### src/rtl/cbus_arbiter.sv
// Two-master (instruction/data) to single cbus arbiter with latched requests.
// Define ARB_DATA_PRIORITY_EN for fixed data priority; otherwise ties are round-robin.

package cbus_pkg;
    typedef enum logic [2:0] {
        MSIZE1 = 3'd0,
        MSIZE2 = 3'd1,
        MSIZE4 = 3'd2,
        MSIZE8 = 3'd3
    } msize_t;

    typedef enum logic [7:0] {
        MLEN1  = 8'd0,
        MLEN2  = 8'd1,
        MLEN4  = 8'd3,
        MLEN8  = 8'd7,
        MLEN16 = 8'd15
    } mlen_t;

    typedef enum logic [1:0] {
        AXI_BURST_FIXED = 2'd0,
        AXI_BURST_INCR  = 2'd1,
        AXI_BURST_WRAP  = 2'd2
    } axi_burst_type_t;

    typedef struct packed {
        logic        valid;
        logic [63:0] addr;
    } ibus_req_t;

    typedef struct packed {
        logic        addr_ok;
        logic        data_ok;
        logic [63:0] data;
    } ibus_resp_t;

    typedef struct packed {
        logic        valid;
        logic [63:0] addr;
        msize_t      size;
        logic [7:0]  strobe;
        logic [63:0] data;
    } dbus_req_t;

    typedef struct packed {
        logic        addr_ok;
        logic        data_ok;
        logic [63:0] data;
    } dbus_resp_t;

    typedef struct packed {
        logic            valid;
        logic            is_write;
        msize_t          size;
        logic [63:0]     addr;
        logic [7:0]      strobe;
        logic [63:0]     data;
        mlen_t           len;
        axi_burst_type_t burst;
    } cbus_req_t;

    typedef struct packed {
        logic        ready;
        logic        last;
        logic [63:0] data;
    } cbus_resp_t;
endpackage

module cbus_arbiter
    import cbus_pkg::*;
#(
    parameter int unsigned DATA_W = 64
) (
    input  logic       clk,
    input  logic       reset,
    input  ibus_req_t  ireq,
    output ibus_resp_t iresp,
    input  dbus_req_t  dreq,
    output dbus_resp_t dresp,
    output cbus_req_t  oreq,
    input  cbus_resp_t oresp
);

    typedef enum logic [1:0] {
        StIdle,
        StBusy,
        StDone
    } state_e;

    state_e            state_q;
    logic              owner_q;
    logic              rr_prev_q;
    cbus_req_t         req_q;
    logic [DATA_W-1:0] data_q;

    logic      grant;
    cbus_req_t req_d;

    // Round-robin memory starts at "data" so the first tie after reset goes to instruction.
    always_comb begin
`ifdef ARB_DATA_PRIORITY_EN
        grant = dreq.valid;
`else
        if (ireq.valid && dreq.valid) begin
            grant = ~rr_prev_q;
        end else begin
            grant = dreq.valid;
        end
`endif
    end

    always_comb begin
        req_d       = '0;
        req_d.valid = 1'b1;
        req_d.len   = MLEN1;
        req_d.burst = AXI_BURST_FIXED;
        if (grant) begin
            req_d.is_write = |dreq.strobe;
            req_d.size     = dreq.size;
            req_d.addr     = dreq.addr;
            req_d.strobe   = dreq.strobe;
            req_d.data     = dreq.data;
        end else begin
            req_d.is_write = 1'b0;
            req_d.size     = MSIZE4;
            req_d.addr     = ireq.addr;
            req_d.strobe   = 8'h00;
            req_d.data     = 64'h0;
        end
    end

    always_ff @(posedge clk) begin
        if (reset) begin
            state_q   <= StIdle;
            owner_q   <= 1'b0;
            rr_prev_q <= 1'b1;
            req_q     <= '0;
            data_q    <= '0;
        end else begin
            unique case (state_q)
                StIdle: begin
                    if (ireq.valid || dreq.valid) begin
                        owner_q   <= grant;
                        rr_prev_q <= grant;
                        req_q     <= req_d;
                        state_q   <= StBusy;
                    end
                end
                StBusy: begin
                    // Non-final beats are ignored; only ready+last completes.
                    if (oresp.ready && oresp.last) begin
                        data_q  <= oresp.data;
                        state_q <= StDone;
                    end
                end
                StDone: begin
                    state_q <= StIdle;
                end
                default: begin
                    state_q <= StIdle;
                end
            endcase
        end
    end

    assign oreq = (state_q == StBusy) ? req_q : '0;

    always_comb begin
        iresp = '0;
        dresp = '0;
        if (state_q == StDone) begin
            if (owner_q) begin
                dresp.addr_ok = 1'b1;
                dresp.data_ok = 1'b1;
                dresp.data    = data_q;
            end else begin
                iresp.addr_ok = 1'b1;
                iresp.data_ok = 1'b1;
                iresp.data    = data_q;
            end
        end
    end

endmodule

### config.mk
export PLATFORM = ihp-sg13g2
export DESIGN_NAME = cbus_arbiter
export DESIGN_NICKNAME = d
export VERILOG_FILES = /design/src/rtl/cbus_arbiter.sv
export SDC_FILE = /design/constraint.sdc
export NUM_CORES = 1
export LEC_CHECK = 0
export BUFFER_PORTS_ARGS = -buffer_cell sg13g2_buf_2
export CORE_MARGIN = 25
export CORE_UTILIZATION = 45
export CTS_BUF_LIST = sg13g2_buf_4
export CTS_CLUSTER_DIAMETER = 40
export DETAILED_ROUTE_END_ITERATION = 6
export GPL_ROUTABILITY_DRIVEN = 0
export GPL_TIMING_DRIVEN = 0
export PLACE_DENSITY = 0.77
export SYNTH_ARGS = -nofsm -noshare
export SYNTH_HDL_FRONTEND = slang
export SYNTH_SLANG_ARGS = --single-unit
### constraint.sdc
create_clock -name clk -period 2.3 [get_ports clk]
set_clock_uncertainty 0.2 [all_clocks]
set_input_delay 0.23 -clock clk [delete_from_list [all_inputs] [get_ports clk]]
set_output_delay 0.23 -clock clk [all_outputs]
set_load 0.03 [all_outputs]
==> qor.yml, run 1 <==
sta:
  finalHoldViolCount: 0
  slew_violations: 0
  worst_slew_pin_slew_ns: 0.469
  max_freq_mhz: 453
  hold_ws_ns: 0.0853
  slew_headroom_pct: 81.3
  period_needed_ns: 2.21
  drv_fanout: 0
  setup_viol: 0
  period_share_pct: 95.9
setup_path:
  cpLargestDelayFamily: "buffers and inverters"
  cp.arrival_ns: 2.27
  ff2ff_path_depth: 11
  cp_data_required_time_ns: 2.36
  crit_chain: "dlygate4sd3_1, buf_2, or2_1, buf_1, nand2_2, buf_4, buf_1, buf_4, buf_1, a21oi_1, a21oi_1, dlygate4sd3_1"
  path_depth: 12
  timing.critical_path.mode_cell: "buf_1"
  crit_fanout: 8
  startpoint_type: "input port"
  critPathSlowestCell: "dlygate4sd3_1"
  cp_slowest_stage_delay_ns: 0.40
  worst-path-buf-inv: 8
  worstSetupPathType: "in -> reg"
  cp-end-kind: "flop"
clock_tree:
  cts_root_buf: "buf_4"
  clk_latency_ns: 0.39
  cts.path.max_buffers: 3
  cts_made_buffers: 56
  cts_sinks: 209
  tritoncts: "done"
  htreeDepth: 3
  path_clk_slew_ns: 0.04
route:
  routed_wl_mm: 78.8
  viasPerCell: 5.47
  postRouteAntennaNets: 0
  first_pass_iters: 5
  wl_per_cell_microns: 31.0
  drt-initial-drc-count: 1037
  drc: 0
  num_vias: 13900
die:
  fp.dieW_microns: 261
  well_tap_count: 0
  fp.dieH_microns: 261
  design.die.area_sq_mm: 0.0679
  initial_core_util_pct: 45.8
  num_rows: 55
  core_sq_mm: 0.0436
  ioPinCount: 556
power_and_ir_drop:
  irDropWorstVdd_mv: 6.98
  finalPower_uw: 8910
  p_per_area_mw_per_mm2: 270
  leakage_uw: 0.982
yosys:
  synth_top_area_share_pct: 51.3
  avgSynthCellArea_sq_um: 15.3
  ys_warn_count: 1
  synth_area_sq_mm: 0.0200
  synthTopCellsByArea: "dfrbpq_1, and2_1, nand2_1"
  seq_area_frac_synth_pct: 51.3
  synth_cell_types: 27
  synth_top_area_cell: "dfrbpq_1"
  ys_ff_latch: 209
  netlist_instances: 1306
layout:
  fin_nets: 2779
  instances_no_fill: 2539
  areaGrowthSynthToFinish_pct: 65.1
  antenna-diode-count: 0
  layout-drive-gt1-share_pct: 28.8
  nFillCells: 1770
  multi_input_area_sq_mm: 0.00769
  regArea_sq_mm: 0.0102
  fin_area_sq_mm: 0.0330
global_route:
  grt-ovfl-total: 0
  grt_max_degree: 9
  grt_usage_pct: 14.7
  grt_antenna_before_repair: 0
  grt_pass1_wl_mm: 113
  grt_pass1_vias: 14100
place:
  io_buffers: 544
  dp.cells: 2169
  dp.final_hpwl_mm: 55.9
  placed_area_sq_mm: 0.0272
run_status:
  status: "complete, no violations"
job:
  drv_cap: 0
hold_path:
  hold_class: "reg -> reg"
  min_path_cells: 2
[routing by layer]
| layer | up-vias | routed length (microns) | GRT usage, % |
|---|---|---|---|
| Metal4 | 10 | 6400 | 2.29 |
| Metal2 | 6609 | 38400 | 35.8 |
| Metal3 | 728 | 33900 | 22.3 |
| Metal1 | 6539 | - | - |
| Metal5 | - | 112 | 0.0655 |
[sequential cells by signal, summed over array words and instances (netlist names)]
register / cells
req_q: 141
data_q: 64
state_q: 2
owner_q: 1
rr_prev_q: 1
[synthesized netlist by cell type, drive strengths merged]
cell type  count
nor2b          2
and2         271
nand4          1
nor2           4
a22oi          1
a21oi        197
o21ai        140
tiehi          1
nand2        271
and3           1
nand3          1
inv           78
dfrbpq       209
a21o           1
buf          121
tielo          1
or2            1
nor3           2
nor4           3
[final timing paths]
check	startpoint	endpoint	slack (ns)
setup / recovery	dreq[139]	req_q[90]	0.09
hold / removal	req_q[52]	req_q[52]	0.09
setup reg to reg	state_q[0]	req_q[90]	0.16
hold reg to reg	req_q[52]	req_q[52]	0.09
[repair_timing]
| item | 4_1_cts | 5_1_grt |
|---|---|---|
| endpoints found under the setup margin | 80 | 166 |
| setup buffers | 0 | 0 |
| hold buffers | 279 | 0 |
| resized for setup | 6 | 15 |
| hold endpoints to repair | 209 | 0 |
[worst register-to-register path, stage delays in order (launching register included)]
cell and delay [ns]:
dfrbpq_1 0.19, buf_8 0.08, nor2_2 0.14, and2_1 0.13, buf_2 0.08, buf_8 0.07
buf_2 0.17, buf_8 0.12, buf_1 0.19, o21ai_1 0.11, a21oi_1 0.10, dlygate4sd3_1 0.40
[logic make-up (layout without fill, tap and decap cells)]
logic type	after synthesis	count (layout)	synth area share (%)
AOI/OAI and AO/OA	339	339	15.5
buffers and inverters	199	1215	10.2
DFF	209	209	51.3
other	2	219	0.0727
and+or+nand+nor	557	557	22.9
[cells in the final DEF (no fill, tap or decap), types with 6 or more instances in the layout]
| cell | instances |
|---|---|
| a21oi_1 | 194 |
| and2_1 | 271 |
| buf_1 | 128 |
| buf_16 | 6 |
| buf_2 | 596 |
| buf_4 | 73 |
| buf_8 | 21 |
| dfrbpq_1 | 209 |
| dlygate4sd3_1 | 279 |
| inv_1 | 86 |
| inv_2 | 7 |
| inv_4 | 19 |
| nand2_1 | 270 |
| o21ai_1 | 140 |
| tiehi | 209 |
| tielo | 10 |
[where the power goes]
group	switching (uW)	internal [uW]	total, uW
combinational	725	761	1490
sequential	87.3	5180	5260
clock	1140	1020	2160
[area by class of cell]
cell class / instances / area share, %
timing repair buffer: 925 / 31.2
clock inverter: 34 / 0.914
clock buffer: 57 / 2.51
inverter: 78 / 1.29
buffer: 121 / 4.88
sequential: 209 / 31.1
multi-input combinational: 896 / 23.3
tie: 219 / 4.82
[per-stage QoR]
step | setup WS, ns | util, % | TNS, ns
finish | 0.0938 | 75.6 | 0
global route | -0.00558 | 75.6 | -0.00894
CTS | 0.0189 | 75.5 | 0
detailed placement | 0.0965 | 62.4 | 0
global placement | 0.743 | 60.7 | 0
floorplan | 1.04 | - | 0
(Power assumes the default switching activity.)
==> run 2: changes to the inputs <==
REMOVE_ABC_BUFFERS = 1   (was default)
SLEW_MARGIN = 20   (was default)
==> run 2 against run 1 <==
Effect of this change:
- count of clock-buffer cells in the layout stayed put
- register-to-register slack worse by 0.04 ns
- highest routed layer unchanged
- global-route usage is 0.45 points lower
- critical endpoint is now req_q[99]
- core utilization is 2.9 points lower
- via count is 0.32% higher
- non-clock buffer count is 59 lower
- wire length is 2.3% lower
- first-iteration DRC count is 14% higher
- design area is 3.8% lower
- largest power group unchanged
==> qor.yml, run 2 (synthesis results as in run 1) <==
setup_path:
  cp.arrival_ns: 2.28  # about the same
  crit_fanout: 5  # -3
  critPathSlowestCell: "dlygate4sd3_1"
  r2r-start: "state_q[0]"
  r2r-end: "req_q[99]"
  worstSetupPathType: "in -> reg"
  cp_data_required_time_ns: 2.36  # about the same
  timing.critical_path.mode_cell: "buf_1"
  cp_slowest_stage_delay_ns: 0.41  # about the same
  startpoint_type: "input port"
  crit_chain: "dlygate4sd3_1, buf_2, or2_1, and2_1, buf_1, buf_1, buf_1, buf_1, o21ai_1, a21oi_1, dlygate4sd3_1"
  cp-end-kind: "flop"
  ff2ff_path_depth: 9  # -2
  rrSetupSlack_ns: 0.12  # -0.04 ns
sta:
  period_share_pct: 96.3  # +0.39 points
  slew_violations: 0  # unchanged
  rsz0062_at_grt: "false"
  worst_slew_pin_slew_ns: 0.381  # -0.0888 ns
  finalHoldViolCount: 0  # unchanged
  max_freq_mhz: 451  # -0.41%
  drv_fanout: 0  # unchanged
  setup_viol: 0  # unchanged
  period_needed_ns: 2.22  # +0.00898 ns
  hold_ws_ns: 0.0858  # +0.000528 ns
  slew_headroom_pct: 84.8  # +3.5 points
route:
  drc: 0  # unchanged
  postRouteAntennaNets: 0  # unchanged
  routed_wl_mm: 77.0  # -2.3%
  num_vias: 13900  # +0.32%
  drt-initial-drc-count: 1187  # +14%
  first_pass_iters: 5  # unchanged
  wl_per_cell_microns: 31.1  # +0.15%
  viasPerCell: 5.62  # +2.8%
global_route:
  metal4_usage_pct: 1.52  # -0.77 points
  grt_pass1_vias: 13500  # -4.6%
  grt_pass1_wl_mm: 110  # -2.9%
  grt_use_metal3_pct: 20.0  # -2.3 points
  grt_use_metal2_pct: 37.6  # +1.8 points
  grt-busiest-layer: "Metal2"
  grt_antenna_before_repair: 0  # unchanged
  grt_usage_pct: 14.3  # -0.45 points
  grt_max_degree: 9  # unchanged
  grt-ovfl-total: 0  # unchanged
die:
  ioPinCount: 556  # unchanged
  core_sq_mm: 0.0436  # unchanged
  initial_core_util_pct: 45.8  # unchanged
  num_rows: 55  # unchanged
  design.die.area_sq_mm: 0.0679  # unchanged
  fp.dieW_microns: 261  # unchanged
  fp.dieH_microns: 261  # unchanged
  well_tap_count: 0  # unchanged
layout:
  largest_reg_flops: 141  # unchanged
  areaGrowthSynthToFinish_pct: 58.9
  layout-drive-gt1-share_pct: 26.3  # -2.5 points
  instances_no_fill: 2477  # -2.4%
  antenna-diode-count: 0  # unchanged
  largest-register: "req_q"
  fin_nets: 2719  # -2.2%
  final_cell_mix: "buf_2, dlygate4sd3_1, and2_1, nand2_1"
  final_common_cell: "buf_2"
  reg.largest.list: "req_q (141), data_q (64), state_q (2)"
place:
  io_buffers: 545  # +0.18%
  dp.cells: 2116  # -2.4%
  dp.final_hpwl_mm: 53.8  # -3.8%
hold_path:
  holdPathEnd: "req_q[78]"
  min_path_cells: 2  # unchanged
  hold_start: "req_q[78]"
  hold_class: "reg -> reg"
power_and_ir_drop:
  irDropWorstVdd_mv: 8.83  # +26%
  p_per_area_mw_per_mm2: 276  # +2.2%
  finalPower_uw: 8760  # -1.7%
  leakage_uw: 1.03  # +5.3%
job:
  drv_cap: 0  # unchanged
clock_tree:
  cts_sinks: 209  # unchanged
  cts_made_buffers: 55  # -1.8%
  clk_latency_ns: 0.39  # about the same
  cts.path.max_buffers: 3  # unchanged
  tritoncts: "done"
  htreeDepth: 3  # unchanged
  path_clk_slew_ns: 0.04  # about the same
  cts_root_buf: "buf_4"
run_status:
  status: "complete, no violations"
-- run 2: changes by cell type in the layout (fill, tap and decap cells not counted), sizes merged --
| cell | before | now |
|---|---|---|
| inv | 112 | 109 |
| buf | 824 | 772 |
| dlygate4sd3 | 279 | 272 |
-- run 2: area by class of cell --
type,count,area (sq um)
multi-input cells,896,7680
clock inverters,31,294
fillers,1850,11900
inverters,78,425
tie cells,219,1590
flip-flops and latches,209,10200
repair buffers,987,10700
clock buffers,57,827
-- run 2: power breakdown --
part / switching [uW] / internal [uW]
registers: 87.8 / 5180
logic: 704 / 662
clock network: 1110 / 1020
total: 1900 / 6860
-- run 2: layer usage --
metal,vias up,wire length (microns)
Metal1,6419,-
Metal2,6592,39500
Metal3,897,30700
Metal4,23,6720
Metal5,-,124
-- run 2: worst max-delay path by stage --
stage                     cells past startpoint         to        from  slack (ns)
after detailed placement                     10  req_q[57]       reset       -0.02
final                                        11  req_q[99]   dreq[139]        0.08
after global routing                          7  iresp[57]  state_q[1]        0.02
after global placement                        4  req_q[55]       reset       -4.56
after floorplan                               3  req_q[10]       reset       -1.58
after CTS                                     7   oreq[47]  state_q[0]        0.04
-- run 2: critical path: cells and delay by family --
kind            cells  cell delay [ns]
compound gates      2             0.20
buf+inv             7             1.62
simple gates        2             0.24
-- run 2: what timing repair did --
action | in CTS | in global routing
hold buffers | 272 | 0
setup endpoints to repair | 31 | 93
gates resized for setup | 0 | 14
hold endpoints to repair | 206 | 0
setup buffers | 1 | 1
-- run 2: per-stage QoR --
| stage | TNS [ns] | instance area (sq um) | util [%] | setup slack (ns) |
|---|---|---|---|---|
| after floorplan | -322.81 | 19900 | - | -1.58 |
| after global placement | -883.51 | 24900 | 57.0 | -4.56 |
| after detailed placement | -0.0477 | 26100 | 59.8 | -0.0154 |
| after CTS | 0 | 31700 | 72.6 | 0.0381 |
| after global routing | 0 | 31700 | 72.7 | 0.0156 |
| final | 0 | 31700 | 72.7 | 0.0848 |
